**src/rtl/snoop_responder.sv**
```systemverilog
`default_nettype none
// ============================================================================
// Module      : snoop_responder
// Description : Coherence snoop responder for a 2-way, 8-set, 2-word-block
//               dcache. Accepts a snoop from the memory controller, looks the
//               address up through the dcache arrays, supplies a dirty block
//               word by word, downgrades or invalidates the line, and clears
//               a matching LL reservation on invalidating snoops.
// Ports       : CLK, nRST             - clock, async active-low reset
//               ccwait/ccinv/ccsnoopaddr - snoop request from controller
//               lk_addr / lk_*        - array lookup address and result
//               dwait                 - controller word-accept stall
//               cctrans/ccwrite/snp_dstore - snoop response to controller
//               upd_en/upd_way/upd_inv - one-cycle array state update
//               link_addr/link_valid/link_clr - LL reservation interface
//               snoop_busy            - arrays owned by the snooper
// Revision    : 1.0 - initial release
// ============================================================================
module snoop_responder (
  input  logic        CLK,
  input  logic        nRST,
  input  logic        ccwait,
  input  logic        ccinv,
  input  logic [31:0] ccsnoopaddr,
  output logic [31:0] lk_addr,
  input  logic        lk_hit,
  input  logic        lk_dirty,
  input  logic        lk_way,
  input  logic [31:0] lk_data0,
  input  logic [31:0] lk_data1,
  input  logic        dwait,
  output logic        cctrans,
  output logic        ccwrite,
  output logic [31:0] snp_dstore,
  output logic        upd_en,
  output logic        upd_way,
  output logic        upd_inv,
  input  logic [31:0] link_addr,
  input  logic        link_valid,
  output logic        link_clr,
  output logic        snoop_busy
);

  localparam logic [2:0] C_IDLE   = 3'd0;
  localparam logic [2:0] C_LOOKUP = 3'd1;
  localparam logic [2:0] C_SUP1   = 3'd2;
  localparam logic [2:0] C_SUP2   = 3'd3;
  localparam logic [2:0] C_UPDATE = 3'd4;
  localparam logic [2:0] C_DONE   = 3'd5;

  logic [2:0]  r_state;
  logic [2:0]  w_next_state;
  logic [31:0] r_addr;
  logic        r_inv;
  logic        r_hit;
  logic        r_dirty;
  logic        r_way;
  logic [31:0] r_data0;
  logic [31:0] r_data1;
  logic        w_link_match;
  logic        w_unused;

  // Byte/word offset inside the reservation is irrelevant to block matching.
  assign w_unused = &{1'b0, link_addr[2:0]};

  // Reservation granularity is the 8-byte block.
  assign w_link_match = link_valid && (link_addr[31:3] == r_addr[31:3]);

  // lk_addr comes straight from the latched address, so it only ever changes
  // on entry to LOOKUP and otherwise holds the last snooped address.
  assign lk_addr = r_addr;

  // State register
  always_ff @(posedge CLK or negedge nRST) begin
    if (!nRST) begin
      r_state <= C_IDLE;
    end else begin
      r_state <= w_next_state;
    end
  end

  // Snoop context and lookup capture
  always_ff @(posedge CLK or negedge nRST) begin
    if (!nRST) begin
      r_addr  <= 32'd0;
      r_inv   <= 1'b0;
      r_hit   <= 1'b0;
      r_dirty <= 1'b0;
      r_way   <= 1'b0;
      r_data0 <= 32'd0;
      r_data1 <= 32'd0;
    end else begin
      if (r_state == C_IDLE && ccwait) begin
        r_addr <= ccsnoopaddr;
        r_inv  <= ccinv;
      end
      // Lookup results are only trusted during LOOKUP; later changes on the
      // lk_* inputs have no effect on the rest of the snoop.
      if (r_state == C_LOOKUP) begin
        r_hit   <= lk_hit;
        r_dirty <= lk_dirty;
        r_way   <= lk_way;
        r_data0 <= lk_data0;
        r_data1 <= lk_data1;
      end
    end
  end

  // Next-state logic
  always_comb begin
    w_next_state = r_state;
    case (r_state)
      C_IDLE: begin
        if (ccwait) w_next_state = C_LOOKUP;
      end
      C_LOOKUP: begin
        if (!ccwait)                        w_next_state = C_IDLE;
        else if (lk_hit && lk_dirty)        w_next_state = C_SUP1;
        else if (lk_hit && r_inv)           w_next_state = C_UPDATE;
        else                                w_next_state = C_DONE;
      end
      C_SUP1: begin
        if (!ccwait)     w_next_state = C_IDLE;
        else if (!dwait) w_next_state = C_SUP2;
      end
      C_SUP2: begin
        if (!ccwait)     w_next_state = C_IDLE;
        else if (!dwait) w_next_state = C_UPDATE;
      end
      // The array update is committed even if the controller drops ccwait.
      C_UPDATE: w_next_state = C_DONE;
      C_DONE: begin
        if (!ccwait) w_next_state = C_IDLE;
      end
      default: w_next_state = C_IDLE;
    endcase
  end

  // Output logic
  always_comb begin
    cctrans    = 1'b0;
    ccwrite    = 1'b0;
    snp_dstore = 32'd0;
    upd_en     = 1'b0;
    upd_way    = 1'b0;
    upd_inv    = 1'b0;
    link_clr   = 1'b0;
    snoop_busy = (r_state != C_IDLE);
    case (r_state)
      C_LOOKUP: begin
        // Reservation is killed by any invalidating snoop to its block,
        // whether or not this cache holds the line.
        link_clr = r_inv && w_link_match;
      end
      C_SUP1: begin
        cctrans    = 1'b1;
        ccwrite    = 1'b1;
        snp_dstore = r_data0;
      end
      C_SUP2: begin
        cctrans    = 1'b1;
        ccwrite    = 1'b1;
        snp_dstore = r_data1;
      end
      C_UPDATE: begin
        cctrans = 1'b1;
        ccwrite = r_hit && r_dirty;
        upd_en  = 1'b1;
        upd_way = r_way;
        upd_inv = r_inv;
      end
      C_DONE: begin
        cctrans = 1'b1;
        ccwrite = r_hit && r_dirty;
      end
      default: ;
    endcase
  end

endmodule
`default_nettype wire

```
**config.mk**
```make
export PLATFORM = ihp-sg13g2
export DESIGN_NAME = snoop_responder
export DESIGN_NICKNAME = d
export VERILOG_FILES = /design/src/rtl/snoop_responder.sv
export SDC_FILE = /design/constraint.sdc
export NUM_CORES = 1
export LEC_CHECK = 0
export BUFFER_PORTS_ARGS = -buffer_cell sg13g2_buf_1
export CORE_ASPECT_RATIO = 1.75
export CORE_UTILIZATION = 36
export CTS_CLUSTER_SIZE = 4
export DETAILED_ROUTE_END_ITERATION = 16
export GPL_ROUTABILITY_DRIVEN = 0
export GPL_TIMING_DRIVEN = 0
export SYNTH_ARGS = -nofsm -noshare
export SYNTH_HDL_FRONTEND = slang
export SYNTH_SLANG_ARGS = --single-unit
```
**constraint.sdc**
```tcl
create_clock -name CLK -period 1.8 [get_ports CLK]
set_clock_uncertainty 0.2 [all_clocks]
set_input_delay 0.36 -clock CLK [delete_from_list [all_inputs] [get_ports CLK]]
set_output_delay 0.36 -clock CLK [all_outputs]
set_load 0.01 [all_outputs]
```
==> metrics.txt, run 1 <==
drt pass-1 iters=4; number of buffers between clock root and the deepest sink=2; average vias per placed instance=roughly 5.6; vias in the first global route=around 4.3k; Netlist cell types=27; commonest non-fill, non-tap cell in the layout=sg13g2_buf_1; switching fraction of total power=between 20 and 25%; Worst-Margin Slew=0.304 ns; Slew Limit Headroom=between 80% and 90%; violations in the final reports=fanout limit, setup timing; Core Box Area=0.0231 mm^2; tap cell instance count=0; antenna cells=0; power density relative to cell area=836 mW/mm^2; average instance area after synthesis=23.7 um^2; count of mapped cells out of synthesis=between 300 and 400; Final Max Tran Viols=0; global-route layer with the greatest usage=Metal2; share of Yosys cell area claimed by the top area cell type=59.6%; initial standard-cell utilization of the core=between 30% and 40%; crit path capture type=output pin; Metal3 track demand over resource=about an eighth; total clock sinks=roughly 100; first-pass GRT wire length=about 32 mm; layout cell share with drive strength beyond 1=between 10 and 15%; Buf+Inv Stages, Crit Path=8; final worst slack=-0.0885 ns; final non-filler cell total=about 680; result of the run=finished with violations; Metal2 demand-to-capacity share in global routing=19.1%; insertion delay to the later sink of the worst-skew pair=between 0.2 and 0.3 ns; clock input transition at the sequential cells of the worst setup and hold paths=~0.030 ns; leakage power=about 800 nW; Row Count=53; Top delay family on crit path=buffers and inverters; top achievable clock speed=between 0.5 and 0.6 GHz; remaining routing DRC violations=0; Synthesized Nets=a little under 500; share of synthesized area occupied by flip-flops and latches=between 50 and 60%; post-synthesis instance area=about 0.0085 mm^2; number of buffers created by CTS=17; number of setup violations in the final report=33; data required time at the worst endpoint=between 1 and 1.5 ns; hpwl dp=about 17 mm; cell taking the most area after synthesis=sg13g2_dfrbpq_1; Warnings, synthesis=1; WL per Instance=between 30 and 40 um; GRT Total Usage=about 8%; maximum fanout count along the critical path=5; die area=between 0.03 and 0.04 mm^2; initial antenna violation count=0; total number of vias=3813; clock network fraction of design power=20.7%; fin util=roughly half; die height=238 um; top library cells by usage in the layout, fill and taps aside=sg13g2_buf_1, sg13g2_mux2_1, sg13g2_dfrbpq_1, sg13g2_buf_2, sg13g2_inv_1; Placement Setup Slack=-0.226 ns; Period minus WS final=around 1.9 ns; die width=151 um; switching power of the nets=2.20 mW; port buffer count=204; root buf cell=sg13g2_buf_8; maximum ir drop on the vdd rail=just under 10000 uV; cell mode on critical path=sg13g2_buf_1; internal power=~7.6 mW; setup repair after global routing missed its margin=true; number of max-fanout violations in the final report=1; sequential cell fraction of total power=approximately 53%; CP max stage delay=0.20 ns; Synth area leaders=sg13g2_dfrbpq_1, sg13g2_mux2_1, sg13g2_xor2_1, sg13g2_a22oi_1, sg13g2_inv_1; number of max-cap violations=0; area added between synthesis and finish=39.1%; category of the critical setup timing path=flop to output pin; number of I/O pins=~210; WP data arrival=between 1 and 1.5 ns; crit share post-route=105%; DRT Wirelength=about 22 mm; cell total after placement=~600; TritonCTS clock tree=built; count of nets after finishing=a little over 800; worst-path cell chain=buf_1 > nand2b_2 > buf_1 > buf_1 > buf_1 > buf_1 > buf_1 > buf_1 > o21ai_1 > buf_2; count of state elements after synthesis=between 100 and 150; number of DRC violations after detailed-routing iteration 0=about 130; Hold WC Path Type=input pin to flop; nature of the critical path startpoint=flop; number of endpoints with negative hold slack in the final report=0; Metal4 layer usage reported by global route=less than 1%; GRT overflow=0; CTS H-tree depth=4; largest net degree at the start of global routing=17; Final ANT Viol Nets=0; Comb power frac=26.8%; highest-delay cell along the critical path=sg13g2_dfrbpq_2
cell type report:
type                    count  area (um^2)
fillers                  1260        11300
flip-flops and latches    103         5060
multi-input cells         202         3030
repair buffers            294         2510
clock buffers              17          749
plain buffers              17          196
inverters                  34          187
clock inverters             9         49.0
power groups by stage:
| stage | Sequential (mW) | Clock, mW | Combinational, mW |
|---|---|---|---|
| 4_1_cts | 5.17 | 2.09 | 2.63 |
| 5_1_grt | 5.26 | 2.17 | 2.86 |
| 3_5_place_dp | 5.18 | 0 | 2.44 |
| 2_1_floorplan | 5.14 | 0 | 1.63 |
| 6_report | 5.17 | 2.04 | 2.64 |
| 3_3_place_gp | 5.18 | 0 | 2.30 |
per-layer routing:
layer,wire [um],part of all wire (%)
Metal2,11400,52
Metal3,10100,46
Metal4,290,1.3
Metal5,0,0
sequential cells by signal (all words and copies together), names as in the netlist:
signal,cells
r_data1,32
r_state,3
r_hit,1
r_inv,1
r_data0,32
r_dirty,1
r_way,1
lk_addr,32
logic make-up after synthesis:
kind of cell / count (synthesis) / share of synthesized area [%]
AND/OR/NAND/NOR: 30 / 3.54
buffers and inverters: 52 / 5.04
AO/OA/AOI/OAI: 43 / 5.43
XOR/XNOR: 29 / 4.97
flip-flops: 103 / 59.6
multiplexers: 100 / 21.4
final timing paths:
check / endpoint / cells after the start / slack, ns / from
worst max-delay path: ccwrite / 10 / -0.09 / r_state[1]
max in group asynchronous: r_data0[18] / 4 / 0.53 / nRST
worst min register to register: r_data1[0] / 1 / 0.12 / r_data1[0]
worst max register to register: r_data0[19] / 9 / 0.04 / r_state[0]
min in group asynchronous: lk_addr[7] / 2 / 0.25 / nRST
worst min-delay path: r_data1[1] / 2 / 0.04 / lk_data1[1]
worst reg2reg max path: stages (launching register included):
cell and delay (ns):
sg13g2_dfrbpq_2 0.19, sg13g2_nor2b_2 0.10, sg13g2_buf_1 0.07, sg13g2_nor2b_2 0.11, sg13g2_buf_8 0.09, sg13g2_buf_16 0.06, sg13g2_buf_1 0.22, sg13g2_buf_8 0.15
sg13g2_buf_1 0.23, sg13g2_mux2_1 0.23
timing repair:
action / 4_1_cts / 5_1_grt
setup buffers: 41 / 8
setup endpoints to repair: 49 / 38
pin swaps: 39 / 6
endpoints found under the hold margin: 0 / 14
hold buffers: 0 / 14
gates resized for setup: 75 / 3
per-stage QoR:
step	power [mW]	setup TNS, ns	hold slack (ns)	area [um^2]
6_report	9.85	-0.997	0.0432	11800
5_1_grt	10.3	-4.66	0.00121	11800
4_1_cts	9.89	-0.653	0.0281	11500
3_5_place_dp	7.62	-3.81	0.110	10200
3_3_place_gp	7.48	-144.38	0.108	9950
2_1_floorplan	6.77	0	0.0978	8470
cell usage after synthesis (all sizes together):
cell type / instances
buf: 18
nor4: 6
dfrbpq: 103
inv: 34
nand3: 2
nand2: 3
nor3: 1
nor2: 5
nand4: 3
a21o: 2
and2: 2
xnor2: 5
or2: 1
nand3b: 1
and3: 1
a221oi: 1
nor2b: 2
a21oi: 4
xor2: 24
a22oi: 32
mux2: 100
nand2b: 3
o21ai: 4
(Power assumes the default switching activity.)
==> run 2, diff against run 1 <==
--- a/config.mk
+++ b/config.mk
@@ -6,12 +6,15 @@
 export NUM_CORES = 1
 export LEC_CHECK = 0
 export BUFFER_PORTS_ARGS = -buffer_cell sg13g2_buf_1
+export CELL_PAD_IN_SITES_DETAIL_PLACEMENT = 1
+export CELL_PAD_IN_SITES_GLOBAL_PLACEMENT = 1
 export CORE_ASPECT_RATIO = 1.75
 export CORE_UTILIZATION = 36
 export CTS_CLUSTER_SIZE = 4
 export DETAILED_ROUTE_END_ITERATION = 16
 export GPL_ROUTABILITY_DRIVEN = 0
 export GPL_TIMING_DRIVEN = 0
+export PLACE_DENSITY_LB_ADDON = 0.1
 export SYNTH_ARGS = -nofsm -noshare
 export SYNTH_HDL_FRONTEND = slang
 export SYNTH_SLANG_ARGS = --single-unit
==> run 2 against run 1 <==
Net effect:
- the flow still finishes with violations (fanout limit, setup timing)
- combinational power about the same
- non-clock buffer count shrank 5
- via count rose by 0.16%
- power increased by 0.32%
- clock power barely moved
- sequential power hardly changed
- critical path depth increased by 10
- setup slack lost 0.070 ns
- die area unchanged
- first-iteration DRC count grew 7.0%
- largest cell class unchanged
- global-route usage grew 0.21 points
- design area grew 1.3%
==> metrics.txt, run 2 (synthesized netlist as in run 1, its figures left out) <==
remaining routing DRC violations=0 (unchanged); number of max-cap violations=0 (unchanged); final worst slack=-0.159 ns (was -0.0885 ns); maximum fanout count along the critical path=6 (was 5); violations in the final reports=fanout limit, setup timing (unchanged); layout cell share with drive strength beyond 1=15.9% (was 14.2%); number of buffers created by CTS=17 (unchanged); critical path startpoint=r_state[1] (unchanged); number of buffers between clock root and the deepest sink=2 (unchanged); Final ANT Viol Nets=0 (unchanged); first-pass GRT wire length=31.9 mm (was 31.5 mm); vias in the first global route=4274 (was 4276); tap cell instance count=0 (unchanged); commonest non-fill, non-tap cell in the layout=sg13g2_buf_1 (unchanged); area added between synthesis and finish=41.0% (was 39.1%); category of the critical setup timing path=flop to flop (was flop to output pin); initial antenna violation count=0 (unchanged); Non-Filler Cell Area, Final=0.0119 mm^2 (was 0.0118 mm^2); worst-path cell chain=buf_1 > buf_1 > buf_1 > buf_1 > buf_1 > buf_1 > buf_1 > buf_1 > buf_1 > buf_1 > buf_1 > buf_1 > buf_1 > buf_1 > buf_1 > buf_1 > buf_1 > buf_1 > o21ai_1 > a21oi_1 (was buf_1 > nand2b_2 > buf_1 > buf_1 > buf_1 > buf_1 > buf_1 > buf_1 > o21ai_1 > buf_2); die area=0.0359 mm^2 (unchanged); cell mode on critical path=sg13g2_buf_1 (unchanged); area used by sequential logic in the layout=0.00506 mm^2 (unchanged); Final Max Tran Viols=0 (unchanged); result of the run=finished with violations (unchanged); Period minus WS final=1.96 ns (was 1.89 ns); crit path capture type=flop (was output pin); die height=238 um (unchanged); drt pass-1 iters=4 (unchanged); hold worst-path end=r_data1[22] (was r_data1[1]); number of DRC violations after detailed-routing iteration 0=137 (was 128); hold path start=lk_data1[22] (was lk_data1[1]); worst reg2reg endpoint=r_state[1] (was r_data0[19]); top achievable clock speed=0.510 GHz (was 0.530 GHz); nature of the critical path startpoint=flop (unchanged); Power Total=9.88 mW (was 9.85 mW); GRT Total Usage=8.21% (was 8.00%); WL per Instance=33.0 um (was 32.1 um); clock input transition at the sequential cells of the worst setup and hold paths=0.03 ns (about the same); highest-delay cell along the critical path=sg13g2_dfrbpq_2 (unchanged); reg-to-reg startpoint=r_state[1] (was r_state[0]); CTS H-tree depth=4 (unchanged); total number of vias=3819 (was 3813); average vias per placed instance=5.69 (was 5.64); filler cell count in the final layout=1501 (was 1260); Row Count=53 (unchanged); GRT overflow=0 (unchanged); TritonCTS clock tree=built (unchanged); total clock sinks=103 (unchanged); DRT Wirelength=22.2 mm (was 21.7 mm); Core Box Area=0.0231 mm^2 (unchanged); top library cells by usage in the layout, fill and taps aside=sg13g2_buf_1, sg13g2_mux2_1, sg13g2_dfrbpq_1, sg13g2_buf_2, sg13g2_inv_1 (unchanged); maximum ir drop on the vdd rail=15600 uV (was 9810 uV); count of nets after finishing=801 (was 806); WHS Path Cells=2 (unchanged); Hold WC Path Type=input pin to flop (unchanged); Worst-Margin Slew=0.299 ns (was 0.304 ns); worst reg-to-reg path cell count=20 (was 9); number of setup violations in the final report=3 (was 33); worst reg2reg setup slack=-0.16 ns (was 0.04 ns); total placed instance area=0.0102 mm^2 (about the same); footprint of the multi-input gates=0.00305 mm^2 (was 0.00303 mm^2); Slew Limit Headroom=88.1% (was 87.9%); root buf cell=sg13g2_buf_8 (unchanged); number of I/O pins=208 (unchanged); data required time at the worst endpoint=1.77 ns (was 1.24 ns); power density relative to cell area=828 mW/mm^2 (was 836 mW/mm^2); number of max-fanout violations in the final report=1 (unchanged); number of endpoints with negative hold slack in the final report=0 (unchanged); leakage power=731 nW (was 800 nW); largest net degree at the start of global routing=17 (unchanged); WP data arrival=1.93 ns (was 1.33 ns); hpwl dp=17.3 mm (was 16.8 mm); initial standard-cell utilization of the core=36.7% (unchanged); insertion delay to the later sink of the worst-skew pair=0.30 ns (was 0.29 ns); crit share post-route=109% (was 105%); CP max stage delay=0.22 ns (was 0.20 ns); die width=151 um (unchanged); setup repair after global routing missed its margin=true (unchanged); port buffer count=204 (unchanged); antenna cells=0 (unchanged)
-- run 2: changes by cell type in the layout (fill, tap and decap cells not counted), moves of 5 or more --
cell,delta
sg13g2_buf_16,+5
sg13g2_dlygate4sd3_1,-14
sg13g2_buf_8,+7
sg13g2_buf_2,-5
-- run 2: per-stage QoR --
step                util, %  cells  hold WS [ns]  worst slack, ns  setup TNS (ns)
finish                 51.7    671        0.0459           -0.159          -0.238
global route           51.7    671        0.0170           -0.267           -2.37
CTS                    49.8    643        0.0218           -0.114           -2.02
detailed placement     44.2    596        0.0886           -0.227           -5.72
global placement       43.1    561         0.108            -1.47         -146.66
floorplan                 -    357        0.0978            0.296               0
-- run 2: layer usage --
| layer | vias up | global-route usage [%] | routed length (um) |
|---|---|---|---|
| Metal5 | - | 0 | 0 |
| Metal2 | 1820 | 19.6 | 11500 |
| Metal3 | 35 | 13.6 | 10500 |
| Metal4 | 0 | 0.0363 | 187 |
| Metal1 | 1964 | - | - |
-- run 2: worst max-delay path by stage --
| stage | end | slack, ns | depth (start not counted) |
|---|---|---|---|
| floorplan | link_clr | 0.30 | 4 |
| global placement | r_data1[15] | -1.47 | 1 |
| detailed placement | link_clr | -0.23 | 8 |
| CTS | link_clr | -0.11 | 5 |
| global route | r_state[1] | -0.27 | 20 |
| finish | r_state[1] | -0.16 | 20 |
-- run 2: worst max-delay path, delay by kind of cell, from the launching register on --
family                 cells  cell delay (ns)
AO/OA/AOI/OAI              2             0.13
buffers and inverters     18             1.29
flip-flops                 1             0.22
-- run 2: layout make-up --
class / instances / share of cell area (%)
multi-input cells: 202 / 25.6
plain buffers: 17 / 2.55
clock buffers: 17 / 6.28
repair buffers: 289 / 21.2
clock inverters: 9 / 0.410
inverters: 34 / 1.57
flip-flops and latches: 103 / 42.4
-- run 2: power by group --
part	internal [mW]	switching [mW]	total, mW
clock network	1.35	0.696	2.04
logic	1.62	1.05	2.67
registers	4.71	0.459	5.17
total	7.67	2.21	9.88
-- run 2: what timing repair did --
action	4_1_cts	5_1_grt
setup endpoints to repair	51	37
resized for setup	81	22
cloned	0	0
pin swaps	38	27
endpoints found under the hold margin	0	0
setup buffers	21	34
hold buffers	0	0
==> run 3, diff against run 2 <==
--- a/config.mk
+++ b/config.mk
@@ -10,11 +10,13 @@
 export CELL_PAD_IN_SITES_GLOBAL_PLACEMENT = 1
 export CORE_ASPECT_RATIO = 1.75
 export CORE_UTILIZATION = 36
+export CTS_BUF_LIST = sg13g2_buf_16
 export CTS_CLUSTER_SIZE = 4
 export DETAILED_ROUTE_END_ITERATION = 16
 export GPL_ROUTABILITY_DRIVEN = 0
 export GPL_TIMING_DRIVEN = 0
 export PLACE_DENSITY_LB_ADDON = 0.1
+export REMOVE_ABC_BUFFERS = 1
 export SYNTH_ARGS = -nofsm -noshare
 export SYNTH_HDL_FRONTEND = slang
 export SYNTH_SLANG_ARGS = --single-unit
==> run 3 against run 2 <==
Net effect:
- the flow finishes with violations (fanout limit)
- sequential cell count is the same
- core utilization shrank 3.0 points
- clock power barely moved
- design area fell by 5.8%
- largest power group unchanged
==> metrics.txt, run 3 (synthesized netlist as in run 1, its figures left out) <==
result of the run=finished with violations (unchanged); violations in the final reports=fanout limit (was fanout limit, setup timing); root buf cell=sg13g2_buf_16 (was sg13g2_buf_8); top achievable clock speed=0.566 GHz (was 0.510 GHz); antenna cells=0 (unchanged); number of DRC violations after detailed-routing iteration 0=111 (was 137); WP data arrival=1.21 ns (was 1.93 ns); Placement Setup Slack=-0.295 ns (was -0.227 ns); CP max stage delay=0.23 ns (was 0.22 ns); initial antenna violation count=0 (unchanged); hold path start=r_state[2] (was lk_data1[22]); total number of vias=3544 (was 3819); Top delay family on crit path=simple AND/OR/NAND/NOR gates (was buffers and inverters); clock input transition at the sequential cells of the worst setup and hold paths=0.03 ns (about the same); Non-Filler Cell Area, Final=0.0112 mm^2 (was 0.0119 mm^2); Buf+Inv Stages, Crit Path=2 (was 18); setup repair after global routing missed its margin=true (unchanged); WHS Path Cells=2 (unchanged); Period minus WS final=1.77 ns (was 1.96 ns); worst reg-to-reg path cell count=7 (was 20); Final ANT Viol Nets=0 (unchanged); category of the critical setup timing path=input pin to output pin (was flop to flop); Worst-Margin Slew=0.261 ns (was 0.299 ns); highest-delay cell along the critical path=sg13g2_nand4_1 (was sg13g2_dfrbpq_2); number of I/O pins=208 (unchanged); number of setup violations in the final report=0 (was 3); Hold WC Path Type=flop to flop (was input pin to flop); remaining routing DRC violations=0 (unchanged); vias in the first global route=4081 (was 4274); number of buffers between clock root and the deepest sink=2 (unchanged); hold worst-path end=r_state[0] (was r_data1[22]); number of endpoints with negative hold slack in the final report=0 (unchanged); first-pass GRT wire length=31.1 mm (was 31.9 mm); CTS H-tree depth=4 (unchanged); Core Box Area=0.0231 mm^2 (unchanged); drt pass-1 iters=4 (unchanged); final worst slack=0.0318 ns (was -0.159 ns); insertion delay to the later sink of the worst-skew pair=0.21 ns (was 0.30 ns); total clock sinks=103 (unchanged); crit share post-route=98.2% (was 109%); maximum fanout count along the critical path=1 (was 6); average vias per placed instance=5.67 (was 5.69); Final Max Tran Viols=0 (unchanged); maximum ir drop on the vdd rail=7960 uV (was 15600 uV); Power Total=9.62 mW (was 9.88 mW); top library cells by usage in the layout, fill and taps aside=sg13g2_buf_1, sg13g2_mux2_1, sg13g2_dfrbpq_1, sg13g2_inv_1, sg13g2_a22oi_1 (was sg13g2_buf_1, sg13g2_mux2_1, sg13g2_dfrbpq_1, sg13g2_buf_2, sg13g2_inv_1); die width=151 um (unchanged); Levels on crit path=6 (was 20); total placed instance area=0.0100 mm^2 (was 0.0102 mm^2); worst reg2reg setup slack=0.08 ns (was -0.16 ns); worst reg2reg endpoint=r_data0[29] (was r_state[1]); GRT overflow=0 (unchanged); leakage power=767 nW (was 731 nW); commonest non-fill, non-tap cell in the layout=sg13g2_buf_1 (unchanged); initial standard-cell utilization of the core=36.7% (unchanged); critical path startpoint=link_addr[14] (was r_state[1]); worst-path cell chain=buf_1 > xor2_1 > nor4_2 > nand4_1 > nor4_2 > buf_2 (was buf_1 > buf_1 > buf_1 > buf_1 > buf_1 > buf_1 > buf_1 > buf_1 > buf_1 > buf_1 > buf_1 > buf_1 > buf_1 > buf_1 > buf_1 > buf_1 > buf_1 > buf_1 > o21ai_1 > a21oi_1); Row Count=53 (unchanged); tap cell instance count=0 (unchanged); reg-to-reg startpoint=r_state[0] (was r_state[1]); number of max-fanout violations in the final report=1 (unchanged); count of nets after finishing=755 (was 801); nature of the critical path startpoint=input pin (was flop); largest net degree at the start of global routing=17 (unchanged); TritonCTS clock tree=built (unchanged); hold slack final=0.113 ns (was 0.0459 ns); DRT Wirelength=21.3 mm (was 22.2 mm); die area=0.0359 mm^2 (unchanged); port buffer count=204 (unchanged); cell mode on critical path=sg13g2_nor4_2 (was sg13g2_buf_1); WL per Instance=34.0 um (was 33.0 um); Slew Limit Headroom=89.6% (was 88.1%); area added between synthesis and finish=32.8% (was 41.0%); number of max-cap violations=0 (unchanged); GRT Total Usage=7.86% (was 8.21%); data required time at the worst endpoint=1.24 ns (was 1.77 ns); layout cell share with drive strength beyond 1=8.48% (was 15.9%); number of buffers created by CTS=17 (unchanged); crit path capture type=output pin (was flop); hpwl dp=17.2 mm (was 17.3 mm); die height=238 um (unchanged); power density relative to cell area=856 mW/mm^2 (was 828 mW/mm^2); hold_buf cts=0 (unchanged)
[run 3: cell types whose count changed in the layout (fill, tap and decap cells not counted), moves of 2 or more]
| cell | before | now |
|---|---|---|
| sg13g2_buf_4 | 0 | 4 |
| sg13g2_nand2_1 | 1 | 3 |
| sg13g2_dfrbpq_2 | 7 | 3 |
| sg13g2_nand2_2 | 2 | 0 |
| sg13g2_buf_8 | 20 | 4 |
| sg13g2_dfrbpq_1 | 96 | 100 |
| sg13g2_buf_2 | 45 | 12 |
[run 3: report_power, final]
group | total [mW] | switching [mW] | internal [mW]
Combinational | 2.39 | 0.960 | 1.43
Sequential | 5.17 | 0.466 | 4.70
Clock | 2.06 | 0.684 | 1.38
[run 3: timing repair]
item	4_1_cts	5_1_grt
setup endpoints to repair	72	56
setup buffers	9	3
resized for setup	35	22
pin swaps	2	6
[run 3: routing by layer]
layer / track usage [%] / wire (um) / part of all wire, %
Metal2: 18.8 / 11000 / 52
Metal3: 13.0 / 10200 / 48
Metal4: 0 / 35 / 0.16
Metal5: 0 / 0 / 0
[run 3: how the worst max path moves through the flow]
stage                  end
5_1_grt           link_clr
2_1_floorplan     link_clr
6_report          link_clr
4_1_cts           link_clr
3_3_place_gp         r_way
3_5_place_dp   r_data1[13]
[run 3: cell type report]
type	count	area [um^2]
clock inverter	9	49.0
inverter	34	187
sequential	103	5050
fill	1500	11800
clock buffer	17	771
timing repair buffer	260	2160
multi-input combinational	202	3030
[run 3: through the flow]
stage | instances | setup TNS [ns] | util [%]
global placement | 543 | -255.27 | 42.1
detailed placement | 588 | -7.69 | 43.5
global route | 625 | -0.453 | 48.7
floorplan | 339 | -29.12 | -
finish | 625 | 0 | 48.7
CTS | 623 | -0.00613 | 48.0
[run 3: worst reg2reg max path, stage by stage, from the launching register on]
cell             delay, ns
sg13g2_dfrbpq_2       0.19
sg13g2_nor2b_2        0.11
sg13g2_nor2b_2        0.16
sg13g2_buf_1          0.19
sg13g2_buf_1          0.18
sg13g2_buf_2          0.19
sg13g2_buf_2          0.19
sg13g2_mux2_1         0.19
